### src/rtl/aurora_link_sequencer.sv
// Aurora link bring-up sequencer: PMA_INIT / RESET_PB hold sequencing, link-up
// wait with timeout and bounded retry, link-drop recovery and fault latching.
module aurora_link_sequencer #(
    parameter int unsigned PMA_INIT_CYCLES     = 100,
    parameter int unsigned RESET_PB_CYCLES     = 100,
    parameter int unsigned LINK_TIMEOUT_CYCLES = 16777216,
    parameter int unsigned MAX_RETRY           = 0,
    parameter int unsigned NUM_LANES           = 1
) (
    input  logic                 CLK100,
    input  logic                 RESET,
    input  logic                 DCM_LOCKED,
    input  logic                 CHANNEL_UP,
    input  logic [NUM_LANES-1:0] LANE_UP,
    input  logic                 HARD_ERR,
    input  logic                 FORCE_REINIT,
    output logic                 PMA_INIT,
    output logic                 RESET_PB,
    output logic                 LINK_READY,
    output logic                 LINK_FAIL,
    output logic [2:0]           STATE,
    output logic [7:0]           RETRY_COUNT,
    output logic [15:0]          LINK_DROPS
);

    typedef enum logic [2:0] {
        ST_WAIT_LOCK  = 3'd0,
        ST_PMA_HOLD   = 3'd1,
        ST_RESET_HOLD = 3'd2,
        ST_WAIT_UP    = 3'd3,
        ST_RUNNING    = 3'd4,
        ST_FAILED     = 3'd5
    } state_t;

    // The timer counts from zero, so a dwell of N cycles ends when it reads N-1.
    localparam logic [31:0] PMA_LAST     = 32'(PMA_INIT_CYCLES - 1);
    localparam logic [31:0] RESET_LAST   = 32'(RESET_PB_CYCLES - 1);
    localparam logic [31:0] TIMEOUT_LAST = 32'(LINK_TIMEOUT_CYCLES - 1);
    localparam logic [31:0] RETRY_LIMIT  = 32'(MAX_RETRY);

    state_t      state_q, state_d;
    logic [31:0] timer_q, timer_d;
    logic [7:0]  retry_q, retry_d;
    logic [15:0] drops_q, drops_d;
    logic        pma_init_q, pma_init_d;
    logic        reset_pb_q, reset_pb_d;
    logic        link_ready_q, link_ready_d;
    logic        link_fail_q, link_fail_d;
    logic        link_up;

    assign link_up = CHANNEL_UP && (&LANE_UP);

    always_comb begin
        state_d = state_q;
        timer_d = timer_q;
        retry_d = retry_q;
        drops_d = drops_q;

        if ((state_q != ST_WAIT_LOCK) && !DCM_LOCKED) begin
            state_d = ST_WAIT_LOCK;
            timer_d = '0;
            retry_d = '0;
        end else if ((state_q != ST_WAIT_LOCK) && FORCE_REINIT) begin
            state_d = ST_PMA_HOLD;
            timer_d = '0;
            retry_d = '0;
        end else begin
            unique case (state_q)
                ST_WAIT_LOCK: begin
                    if (DCM_LOCKED) begin
                        state_d = ST_PMA_HOLD;
                        timer_d = '0;
                    end
                end
                ST_PMA_HOLD: begin
                    if (timer_q == PMA_LAST) begin
                        state_d = ST_RESET_HOLD;
                        timer_d = '0;
                    end else begin
                        timer_d = timer_q + 32'd1;
                    end
                end
                ST_RESET_HOLD: begin
                    if (timer_q == RESET_LAST) begin
                        state_d = ST_WAIT_UP;
                        timer_d = '0;
                    end else begin
                        timer_d = timer_q + 32'd1;
                    end
                end
                ST_WAIT_UP: begin
                    // Link-up is checked first so it wins over a coincident timeout.
                    if (link_up) begin
                        state_d = ST_RUNNING;
                        timer_d = '0;
                        retry_d = '0;
                    end else if (timer_q == TIMEOUT_LAST) begin
                        timer_d = '0;
                        if ((RETRY_LIMIT != 32'd0) && ({24'd0, retry_q} == RETRY_LIMIT)) begin
                            state_d = ST_FAILED;
                        end else begin
                            state_d = ST_PMA_HOLD;
                            retry_d = (retry_q == 8'hFF) ? retry_q : retry_q + 8'd1;
                        end
                    end else begin
                        timer_d = timer_q + 32'd1;
                    end
                end
                ST_RUNNING: begin
                    if (!link_up || HARD_ERR) begin
                        state_d = ST_PMA_HOLD;
                        timer_d = '0;
                        drops_d = (drops_q == 16'hFFFF) ? drops_q : drops_q + 16'd1;
                    end
                end
                ST_FAILED: begin
                    state_d = ST_FAILED;
                end
                default: begin
                    state_d = ST_WAIT_LOCK;
                    timer_d = '0;
                    retry_d = '0;
                end
            endcase
        end

        // Outputs are decoded from the next state so they land on the same edge as STATE.
        pma_init_d   = (state_d == ST_WAIT_LOCK) || (state_d == ST_PMA_HOLD) ||
                       (state_d == ST_FAILED);
        reset_pb_d   = (state_d == ST_WAIT_LOCK) || (state_d == ST_PMA_HOLD) ||
                       (state_d == ST_RESET_HOLD) || (state_d == ST_FAILED);
        link_ready_d = (state_d == ST_RUNNING);
        link_fail_d  = (state_d == ST_FAILED);
    end

    always_ff @(posedge CLK100 or posedge RESET) begin
        if (RESET) begin
            state_q      <= ST_WAIT_LOCK;
            timer_q      <= '0;
            retry_q      <= '0;
            drops_q      <= '0;
            pma_init_q   <= 1'b1;
            reset_pb_q   <= 1'b1;
            link_ready_q <= 1'b0;
            link_fail_q  <= 1'b0;
        end else begin
            state_q      <= state_d;
            timer_q      <= timer_d;
            retry_q      <= retry_d;
            drops_q      <= drops_d;
            pma_init_q   <= pma_init_d;
            reset_pb_q   <= reset_pb_d;
            link_ready_q <= link_ready_d;
            link_fail_q  <= link_fail_d;
        end
    end

    assign STATE       = state_q;
    assign RETRY_COUNT = retry_q;
    assign LINK_DROPS  = drops_q;
    assign PMA_INIT    = pma_init_q;
    assign RESET_PB    = reset_pb_q;
    assign LINK_READY  = link_ready_q;
    assign LINK_FAIL   = link_fail_q;

endmodule

### config.mk
export PLATFORM = ihp-sg13g2
export DESIGN_NAME = aurora_link_sequencer
export DESIGN_NICKNAME = d
export VERILOG_FILES = /design/src/rtl/aurora_link_sequencer.sv
export SDC_FILE = /design/constraint.sdc
export NUM_CORES = 1
export LEC_CHECK = 0
export BUFFER_PORTS_ARGS = -buffer_cell sg13g2_buf_4
export CORE_MARGIN = 30
export CORE_UTILIZATION = 46
export CTS_CLUSTER_SIZE = 4
export DETAILED_ROUTE_END_ITERATION = 8
export PLACE_DENSITY_LB_ADDON = 0.1
export SLEW_MARGIN = 0
export SYNTH_ARGS = -nofsm -noshare
export SYNTH_HDL_FRONTEND = slang
export SYNTH_SLANG_ARGS = --single-unit
### constraint.sdc
create_clock -name CLK100 -period 2.12 [get_ports CLK100]
set_input_delay 0.106 -clock CLK100 [delete_from_list [all_inputs] [get_ports CLK100]]
set_output_delay 0.106 -clock CLK100 [all_outputs]
set_load 0.1 [all_outputs]
# Word-level counts from Yosys, hierarchy flattened
# Cells that the tools add are included.
[word_totals] regBits=63 out_inout_bits=31 inputBits=7
[classes] n_addsub=3 bitwise_logic=3 eq_ne=19 reduce_logical=18 muxes=23
[op_table] cell="$mux 32" count=7
[op_table] cell="$pmux 32 s5" count=1
[op_table] cell="$mux 8" count=5
[op_table] cell="$add 32x1->32 const B" count=1
[op_table] cell="$eq 32x24->1 const B" count=1
[op_table] cell="$eq 32x7->1 const B" count=1
[op_table] cell="$mux 3" count=8
[op_table] cell="$pmux 3 s6" count=1
[op_table] cell="$add 16x1->16 const B" count=1
[op_table] cell="$eq 16x16->1 const B" count=1
[op_table] cell="$pmux 8 s2" count=1
[op_table] cell="$eq 3x3->1 const B" count=4
[op_table] cell="$ne 5x5->1 const B" count=2
[op_table] cell="$eq 3x2->1 const B" count=3
[op_table] cell="$add 8x1->8 const B" count=1
[op_table] cell="$eq 8x8->1 const B" count=1
[op_table] cell="$ne 4x4->1 const B" count=2
[op_table] cell="$eq 3x1->1 const B" count=2
[op_table] cell="$logic_not 3->1" count=2
[op_table] cell="$reduce_and 3->1" count=2
[op_table] cell="$logic_or 1x1->1" count=5
[op_table] cell="$reduce_and 5->1" count=1
[op_table] cell="$reduce_or 5->1" count=1
[op_table] cell="$logic_and 1x1->1" count=3
[op_table] cell="6 further kinds" count=9

# Depth between registers and ports, before layout
# Gate-level depths: netlist of the first run.
[depth] ltp_word=11 depth_mapped=11 ltp_nobuf=7

# Least setup slack after synthesis of the first run
# No wires, ideal clock.
[synth_timing] path_kind="register to register" start="register state_q[2], in the netlist STATE[2]" end="register timer_q[20]" path_buffers=3 slack_ps=368 setup_time_ps=125 path_stages_with_launch=11 t_required_ps=1995 t_arrival_ps=1627 path_cell_list="dfrbpq_1 > buf_4 > inv_2 > or3_1 > a21o_1 > a221oi_1 > buf_2 > nor2_2 > nand2_1 > buf_2 > a21oi_1"
[synth_between] elab_chain_cells=5 elab_cells_between_ends=17
[synth_lines] element="from (decl)" line="41" source="state_t state_q, state_d;"
[synth_lines] element="from (signal assigned)" line="147" source="state_q <= state_d;"
[synth_lines] element="$eq 3x2->1 / $eq 3x1->1 (equally long branches)" line="68" source="unique case (state_q)"
[synth_lines] element="$reduce_or 2->1 (no source line)"
[synth_lines] element="$pmux 32 s5" line="68"
[synth_lines] element="$mux 32" line="63" source="end else if ((state_q != ST_WAIT_LOCK) && FORCE_REINIT) begin"
[synth_lines] element="$mux 32" line="59" source="if ((state_q != ST_WAIT_LOCK) && !DCM_LOCKED) begin"
[synth_lines] element="to (signal assigned)" line="148" source="timer_q <= timer_d;"
[synth_lines] element="to (decl)" line="42" source="logic [31:0] timer_q, timer_d;"
# Several ways; a longest one is shown, not always the timed one.
# A chain may end at the register's enable or synchronous reset.

# Worst setup path after layout of the first run
[layout_timing] start="register timer_q[4]" end="register timer_q[3]"
[layout_between] elab_chain_cells=6 elab_cells_between_ends=8
[layout_lines] element="$eq 32x24->1" line="97" source="end else if (timer_q == TIMEOUT_LAST) begin"
[layout_lines] element="$mux 32" line="97"
[layout_lines] element="$mux 32" line="93" source="if (link_up) begin"
[layout_lines] element="$pmux 32 s5 (*)" line="68"
[layout_lines] element="$mux 32 (*)" line="63"
[layout_lines] element="$mux 32 (*)" line="59"
# Mark *: on every way between the ends. The rest lies on a longest branch, timed or not.

==> impl_metrics.tcl, run 1 <==
set metrics [dict create \
    synth_cells 435 \
    slew_violations 0 \
    die_height_um 182.5 \
    path_delay_family "simple AND/OR/NAND/NOR gates" \
    vdd_drop_max_mv 5.642 \
    end_kind "flop" \
    clock-sinks 63 \
    place_inst 471 \
    r2r_setup_slack_ps 180 \
    avgViaCountPerCell 6.572 \
    rsz0062_at_grt "false" \
    nNetsFinal 499 \
    ys_seq_area_frac 0.4474 \
    cts_buffer_depth 2 \
    rows 32 \
    finalSetupTns_ps 0 \
    dp_hpwl_um 9623 \
    worstPathMaxFanout 8 \
    avgRoutedWirePerCell_um 25.88 \
    min_path_type "input port to async pin" \
    worst-path-buf-inv 2 \
    cts_max_level 4 \
    finalClockSkew_ps 10.37 \
    slew_headroom 0.8190 \
    timing.final.crit_period_ps 1938 \
    crit_slowest_cell "a221oi_1" \
    synth.largest_area_cell "dfrbpq_1" \
    gr-usage-all-layers 0.05135 \
    grt_pass1_wl_um 19890 \
    maxCapViolCount 0 \
    final_common_cell "dfrbpq_1" \
    critPathKind "flop to flop" \
    gp_congestion 0.5061 \
    most-common-layout-cells "dfrbpq_1 (63), o21ai_1 (43), buf_4 (39), buf_1 (36), nand2_1 (28)" \
    clk_latency_ps 340 \
    portBuffers 37 \
    synth_cell_types 35 \
    layout.cells.non_filler 491 \
    cts_tree "built" \
    cp-start-kind "flop" \
    io_pins 38 \
    wl_metal2_um 6933 \
    area_delta_synth_final_pct 11.60 \
    final_layout_size_suffix_gt1_frac 0.1568 \
    wl_metal3_um 5663 \
    grt_max_degree 17 \
    r2r_cells 9 \
    setup_viol 0 \
    p_leak_uw 0.4834 \
    arrival_ps 2150 \
    grt_remaining_overflow 0 \
    antenna_found_initial 0 \
    place_worst_setup_slack_ps 61.97 \
    grt_pass1_vias 3180 \
    p_per_area_nw_per_um2 349.2 \
    cts_made_buffers 17 \
    synth_nets 442 \
    wirelength_um 12710 \
    r2r-end "timer_q[3]" \
    avgSynthCellArea_sq_um 15.86 \
    syn_area_sq_um 6898 \
    finalHoldViolCount 0 \
    finalCritPeriodShare 0.9142 \
    drv_fanout 1 \
    detail_route.iter0.violations 193 \
    fmax_mhz 516.0 \
    status "finished with violations" \
    ys_warn_count 1 \
    clock-root-buffer "buf_4" \
    worst-slew-pin-transition_ps 453.8 \
    synth_area_leaders "dfrbpq_1 (45%), o21ai_1 (5.7%), nand4_1 (4.1%), a21oi_1 (3.0%), and2_1 (3.0%)" \
    r2r_start "timer_q[4]" \
    fill_cells 830 \
    cp.required_ps 2330 \
    num_vias 3227 \
    dieArea_sq_um 33290 \
    violations "max-fanout violations" \
    fin_ws_ps 181.9 \
    drtAntennaViolNets 0 \
    die_x_um 182.5 \
    wl_metal4_um 110 \
    drt_first_pass_iters 4 \
    start_util 0.4678 \
    drc_errors 0 \
    core_sq_um 14750 \
    clk_pin_slew_ps 30 \
    nWellTaps 0 \
    ys_seq_elements 63 \
    diodes 0 \
    path_cells "nor4_2 -> nand4_1 -> nor4_2 -> mux2_2 -> a221oi_1 -> buf_4 -> buf_1 -> a21o_1 -> a21o_1" \
    cts_hold_buf 0 \
    synth_top_area_share 0.4474 \
    synthFlopType "dfrbpq_1" \
    cpPeakStageDelay_ps 270 \
]
## metal layers
layer | share of wire | track usage | up-vias
Metal5 | 0 | 0 | -
Metal2 | 0.55 | 0.1292 | 1493
Metal4 | 0.0087 | 0 | 0
Metal1 | - | - | 1695
Metal3 | 0.45 | 0.08137 | 39
## how the worst max path moves through the flow
stage                  endpoint  slack, ps        from  cells past startpoint
finish               timer_q[3]        180  timer_q[4]                      9
global placement     timer_q[3]        260  timer_q[7]                      8
floorplan           timer_q[20]        370    STATE[2]                     10
detailed placement   timer_q[3]         60  timer_q[4]                      9
global route         timer_q[3]         20  timer_q[4]                      9
CTS                  timer_q[3]         40  timer_q[7]                      9
## synth_stat cells, types with 12 or more instances
cell type	number
nand3_1	14
buf_2	15
a21oi_1	23
and2_1	23
inv_1	20
dfrbpq_1	63
nor2_1	26
nor4_1	12
nand2_1	28
or3_1	14
nand4_1	26
o21ai_1	43
## kinds of logic after synthesis
family / after synthesis / share of synthesized area
and+or+nand+nor: 198 / 0.2854
buffers and inverters: 58 / 0.07759
AOI/OAI and AO/OA: 94 / 0.1394
DFF: 63 / 0.4474
muxes: 7 / 0.01868
xor gates and xnor gates: 15 / 0.03156
## final cells by class
type	count	area, sq um	share of cell area
Multi-Input combinational cell	314	3277	0.4256
Sequential cell	63	3086	0.4009
Timing Repair Buffer	75	821.9	0.1068
Clock buffer	17	391.9	0.05091
Inverter	21	116.1	0.01508
Clock inverter	1	5.443	0.0007070
## power by group
part	switching (uW)	total, uW	internal (uW)
clock	333	903	569
sequential	4.71	1620	1610
combinational	115	167	52.2
## repair_timing
| item | CTS | global route |
|---|---|---|
| setup buffers | 0 | 2 |
| resized for setup | 0 | 0 |
| setup endpoints to repair | 0 | 9 |
## registers in the layout, summed over array words and instances (netlist names)
register	count
LINK_DROPS	16
LINK_FAIL	1
LINK_READY	1
PMA_INIT	1
RESET_PB	1
RETRY_COUNT	8
STATE	3
timer_q	32
## through the flow
step	hold WS, ps	total power, uW	utilization	instance area (sq um)
floorplan	280.5	1768	-	6898
global placement	283.7	1799	0.4931	7272
detailed placement	291.8	1801	0.4941	7287
CTS	19.05	2706	0.5210	7684
global route	5.281	2772	0.5220	7699
finish	31.69	2688	0.5220	7699
(Power assumes the default switching activity.)
==> inputs of run 2 (changes only) <==
--- a/config.mk
+++ b/config.mk
@@ -11,6 +11,7 @@
 export CTS_CLUSTER_SIZE = 4
 export DETAILED_ROUTE_END_ITERATION = 8
 export PLACE_DENSITY_LB_ADDON = 0.1
+export SETUP_SLACK_MARGIN = 0.5
 export SLEW_MARGIN = 0
 export SYNTH_ARGS = -nofsm -noshare
 export SYNTH_HDL_FRONTEND = slang
==> impl_metrics.tcl, run 2 (same netlist as run 1, synthesis figures left out) <==
set metrics [dict create \
    status "finished with violations" \
    violations "max-fanout violations" \
    fill_cells 851 \
    io_pins 38 \
    die_x_um 182.5 \
    crit_top_cell "nor4_2" \
    p_leak_uw 0.4576 \
    maxCapViolCount 0 \
    rsz0062_at_grt "true" \
    avgRoutedWirePerCell_um 25.58 \
    largest_reg_flops 32 \
    drtAntennaViolNets 0 \
    cp-start-kind "flop" \
    fin_util 0.5508 \
    slew_violations 0 \
    num_vias 3294 \
    min_path_type "input port to async pin" \
    start_util 0.4678 \
    fmax_mhz 600.2 \
    drc_errors 0 \
    core_sq_um 14750 \
    gr-usage-all-layers 0.05280 \
    place_worst_setup_slack_ps 235.5 \
    diodes 0 \
    avgViaCountPerCell 6.421 \
    p_sw_frac 0.1691 \
    seq_area_sq_um 3103 \
    finalHoldViolCount 0 \
    clockPowerShare 0.330 \
    end_kind "flop" \
    cts_hold_buf 0 \
    finalCritPeriodShare 0.7860 \
    dieArea_sq_um 33290 \
    grt_remaining_overflow 0 \
    cts_tree "built" \
    nNetsFinal 521 \
    vdd_drop_max_mv 3.713 \
    r2r_cells 10 \
    final_common_cell "dfrbpq_1" \
    top_register "timer_q" \
    power_frac_seq 0.592 \
    final_layout_size_suffix_gt1_frac 0.2203 \
    critPathKind "flop to flop" \
    detail_route.iter0.violations 217 \
    grt_max_degree 17 \
    cpPeakStageDelay_ps 230 \
    die_height_um 182.5 \
    drv_fanout 1 \
    wirelength_um 13120 \
    gp_congestion 0.5057 \
    setup_viol 0 \
    p_per_area_nw_per_um2 337.2 \
    worst-slew-pin-transition_ps 457.5 \
    cts_max_level 4 \
    dp_hpwl_um 9529 \
    antenna_found_initial 0 \
    grt_pass1_wl_um 20640 \
    arrival_ps 1860 \
    drt_first_pass_iters 4 \
    area_delta_synth_final_pct 17.75 \
    grt_pass1_vias 3325 \
    crit_slowest_cell "dfrbpq_1" \
    worstPathMaxFanout 7 \
    r2r_start "timer_q[24]" \
    path_cells "nor4_2 -> nand2_1 -> nor4_2 -> mux2_2 -> a221oi_1 -> buf_4 -> buf_8 -> buf_16 -> a21oi_2 -> o21ai_1" \
    r2r_setup_slack_ps 450 \
    cp.required_ps 2320 \
    whs_ps 117.1 \
    cts_buffer_depth 2 \
    clock-sinks 63 \
    p_int_uw 2275 \
    worst-path-buf-inv 3 \
    clk_pin_slew_ps 30 \
    portBuffers 37 \
    slew_headroom 0.8175 \
    multi_input_area_sq_um 3348 \
    cts_made_buffers 17 \
    path_delay_family "simple AND/OR/NAND/NOR gates" \
    finalClockSkew_ps 11.75 \
    timing.final.crit_period_ps 1666 \
    nWellTaps 0 \
    most-common-layout-cells "dfrbpq_1 (54), buf_1 (45), o21ai_1 (43), buf_4 (40), nand2_1 (27)" \
    layout.cells.non_filler 513 \
    rows 32 \
    fin_ws_ps 453.8 \
    cp_num_cells 10 \
    clk_latency_ps 340 \
    clock-root-buffer "buf_4" \
    finalSetupTns_ps 0 \
    switchingPower_uw 463.1 \
    p_comb_frac 0.079 \
    place_inst 471 \
    r2r-end "timer_q[5]" \
]
-- run 2: changes by cell type in the layout (fill, tap and decap cells not counted), sizes merged --
cell / before / now
buf: 92 / 114
-- run 2: area by class of cell --
| type | instances | share of cell area |
|---|---|---|
| clock buffer | 17 | 0.04825 |
| sequential | 63 | 0.3820 |
| inverter | 21 | 0.01564 |
| clock inverter | 1 | 0.0006701 |
| multi-input combinational | 314 | 0.4121 |
| timing repair buffer | 97 | 0.1414 |
-- run 2: power by group through the flow --
stage / Combinational, uW / Sequential (uW) / Clock (uW)
after detailed placement: 168 / 1640 / 0
final: 216 / 1620 / 902
after CTS: 182 / 1620 / 927
after global placement: 167 / 1630 / 0
after global routing: 235 / 1620 / 970
after floorplan: 129 / 1650 / 0
-- run 2: worst max-delay path by stage --
stage / startpoint / to / slack [ps]
floorplan: STATE[1] / LINK_DROPS[13] / 400
global placement: timer_q[4] / timer_q[3] / 270
detailed placement: timer_q[7] / timer_q[19] / 240
CTS: timer_q[7] / timer_q[3] / 490
global route: timer_q[7] / timer_q[5] / 330
finish: timer_q[24] / timer_q[5] / 450
-- run 2: what timing repair did --
action | 4_1_cts | 5_1_grt
setup buffers | 16 | 8
resized for setup | 26 | 20
pin swaps | 15 | 29
endpoints found under the setup margin | 46 | 46
-- run 2: per-layer routing --
| layer | global-route usage | wire, um | up-vias |
|---|---|---|---|
| Metal2 | 0.1329 | 7306 | 1505 |
| Metal1 | - | - | 1739 |
| Metal3 | 0.08364 | 5607 | 50 |
| Metal4 | 0 | 207 | 0 |
| Metal5 | 0 | 0 | - |
-- run 2: through the flow --
step           power, uW  instance area [sq um]
2_1_floorplan       1775                   6958
3_3_place_gp        1802                   7301
3_5_place_dp        1803                   7301
4_1_cts             2728                   7904
5_1_grt             2823                   8123
6_report            2739                   8123
-- run 2: worst register-to-register path: cells and delay by family (launching register included) --
family          cells  stage delay, ps
mux                 1             230
buf+inv             3             340
simple gates        3             470
compound gates      3             290
flops               1             230
==> inputs of run 3 (changes only) <==
--- a/config.mk
+++ b/config.mk
@@ -5,6 +5,7 @@
 export SDC_FILE = /design/constraint.sdc
 export NUM_CORES = 1
 export LEC_CHECK = 0
+export ABC_AREA = 1
 export BUFFER_PORTS_ARGS = -buffer_cell sg13g2_buf_4
 export CORE_MARGIN = 30
 export CORE_UTILIZATION = 46
==> constraint.sdc (replaced) <==
create_clock -name CLK100 -period 1.47 [get_ports CLK100]
set_input_delay 0.0735 -clock CLK100 [delete_from_list [all_inputs] [get_ports CLK100]]
set_output_delay 0.0735 -clock CLK100 [all_outputs]
set_load 0.1 [all_outputs]
==> impl_metrics.tcl, run 3 <==
set metrics [dict create \
    status "finished with violations" \
    avgSynthCellArea_sq_um 14.48 \
    dieArea_sq_um 30280 \
    clock-root-buffer "buf_4" \
    start_util 0.4636 \
    ys_seq_area_frac 0.5161 \
    crit_slowest_cell "dfrbpq_2" \
    ys_seq_elements 63 \
    synthFlopType "dfrbpq_1" \
    most-common-layout-cells "buf_1 (152), dfrbpq_1 (49), inv_1 (47), nor2_2 (40), buf_4 (38)" \
    fin_ws_ps -107.1 \
    drv_fanout 1 \
    final_common_cell "buf_1" \
    vdd_drop_max_mv 9.671 \
    finalCritPeriodShare 1.073 \
    final_layout_size_suffix_gt1_frac 0.3344 \
    p_leak_uw 0.3093 \
    synth_cell_types 28 \
    die_x_um 174.0 \
    slew_headroom 0.9007 \
    place_worst_setup_slack_ps -127.2 \
    cp.required_ps 1680 \
    crit_top_cell "buf_1" \
    worst-slew-pin-transition_ps 249.0 \
    finalHoldViolCount 0 \
    num_vias 3449 \
    path_cells "nand2_2 -> inv_4 -> nand2_2 -> nor2_2 -> inv_2 -> nor2_2 -> nand3_1 -> nor2_2 -> buf_1 -> buf_1 -> buf_1 -> buf_1 -> buf_1 -> buf_1 -> buf_2 -> a21oi_2 -> nor3_2" \
    cts_buffer_depth 2 \
    top_register "timer_q" \
    io_pins 38 \
    nWellTaps 0 \
    arrival_ps 1780 \
    cts_max_level 4 \
    fmax_mhz 634.1 \
    synth_cells 413 \
    grt_pass1_vias 3484 \
    maxCapViolCount 0 \
    grt_max_degree 17 \
    largest_reg_flops 32 \
    avgRoutedWirePerCell_um 20.33 \
    final_area_sq_um 8950 \
    end_kind "flop" \
    drc_errors 0 \
    drt_first_pass_iters 4 \
    cpPeakStageDelay_ps 190 \
    nNetsFinal 649 \
    ys_warn_count 1 \
    syn_area_sq_um 5980 \
    clock-sinks 63 \
    holdPathStages 4 \
    clk_latency_ps 330 \
    cts_tree "built" \
    yosysMostFrequentCell "nand2_1" \
    grt_pass1_wl_um 21200 \
    p_per_area_nw_per_um2 522.5 \
    diodes 0 \
    grt_remaining_overflow 0 \
    worstPathMaxFanout 3 \
    synth_area_leaders "dfrbpq_1 (52%), nand2_1 (7.8%), nor2_1 (6.7%), inv_1 (5.5%), nand3_1 (4.7%)" \
    rsz0062_at_grt "true" \
    synth_nets 420 \
    slew_violations 0 \
    wirelength_um 13260 \
    rows 30 \
    violations "max-fanout violations, negative setup slack" \
    drtAntennaViolNets 0 \
    clk_pin_slew_ps 30 \
    avgViaCountPerCell 5.290 \
    synth.largest_area_cell "dfrbpq_1" \
    setup_viol 33 \
    die_height_um 174.0 \
    gr-usage-all-layers 0.05888 \
    min_path_type "input port to flop" \
    layout.cells.non_filler 652 \
    yosys-top-cells-count "nand2_1 (64), dfrbpq_1 (63), inv_1 (60)" \
    antenna_found_initial 0 \
    place_inst 544 \
    timing.final.crit_period_ps 1577 \
    fill_cells 643 \
    critPathKind "flop to flop" \
    detail_route.iter0.violations 196 \
    area_delta_synth_final_pct 49.67 \
    gp_congestion 0.5209 \
    portBuffers 37 \
    dp_hpwl_um 9259 \
    core_sq_um 12900 \
    cts_made_buffers 17 \
    cp-start-kind "flop" \
    r2r_cells 17 \
    synth_top_area_share 0.5161 \
    finalClockSkew_ps 3.593 \
    post_dp_cell_area_sq_um 7372 \
]
run 3: final cells by class:
cell class | instances | area (sq um) | share of cell area
multi-input combinational | 284 | 2890 | 0.3229
clock buffer | 28 | 471.7 | 0.05271
clock inverter | 1 | 5.443 | 0.0006081
timing repair buffer | 214 | 2083 | 0.2327
sequential | 63 | 3112 | 0.3477
inverter | 62 | 388.3 | 0.04338
run 3: cells by family after synthesis:
logic type,count (synthesis),synth area share
AND/OR/NAND/NOR,220,0.3101
flip-flops,63,0.5161
XOR/XNOR,12,0.02913
AO/OA/AOI/OAI,52,0.08069
buffers and inverters,66,0.06402
run 3: metrics by stage:
step	setup TNS, ps	util	hold WS, ps	power (uW)
floorplan	-773.6	-	249.8	2791
global placement	-359.8	0.5714	288.7	3061
detailed placement	-1322	0.5714	293.8	3068
CTS	-434.6	0.6729	72.39	4669
global route	-6332	0.6938	83.28	4853
finish	-1589	0.6938	93.73	4676
run 3: where the power goes:
group | switching, uW | internal [uW] | total (uW)
Combinational | 476 | 385 | 861
Clock | 508 | 904 | 1410
Sequential | 29.7 | 2370 | 2400
run 3: worst paths after layout:
check                               start              to  slack (ps)
max reg2reg                    timer_q[1]     timer_q[25]        -110
min                              HARD_ERR        STATE[2]          90
max                            timer_q[1]     timer_q[25]        -110
max in group asynchronous           RESET   LINK_DROPS[7]         640
min in group asynchronous           RESET  LINK_DROPS[13]         340
min reg2reg                LINK_DROPS[13]  LINK_DROPS[13]         300
run 3: critical path: cells and delay by family (launching register included):
family                 cells  cell delay (ps)
and+or+nand+nor            7              620
AOI/OAI and AO/OA          1               80
DFF                        1              190
buffers and inverters      9              590
run 3: routing by layer:
layer / part of all wire / wire [um] / vias up / track usage
Metal1: - / - / 1848 / -
Metal2: 0.57 / 7574 / 1518 / 0.1555
Metal3: 0.40 / 5265 / 83 / 0.08769
Metal4: 0.032 / 418 / 0 / 0
Metal5: 0 / 0 / - / 0
run 3: what timing repair did:
action                                 CTS  global route
resized for setup                       78            35
endpoints found under the hold margin    3             0
hold buffers                             1             0
setup endpoints to repair               62            63
setup buffers                           61            17
pin swaps                               22            34
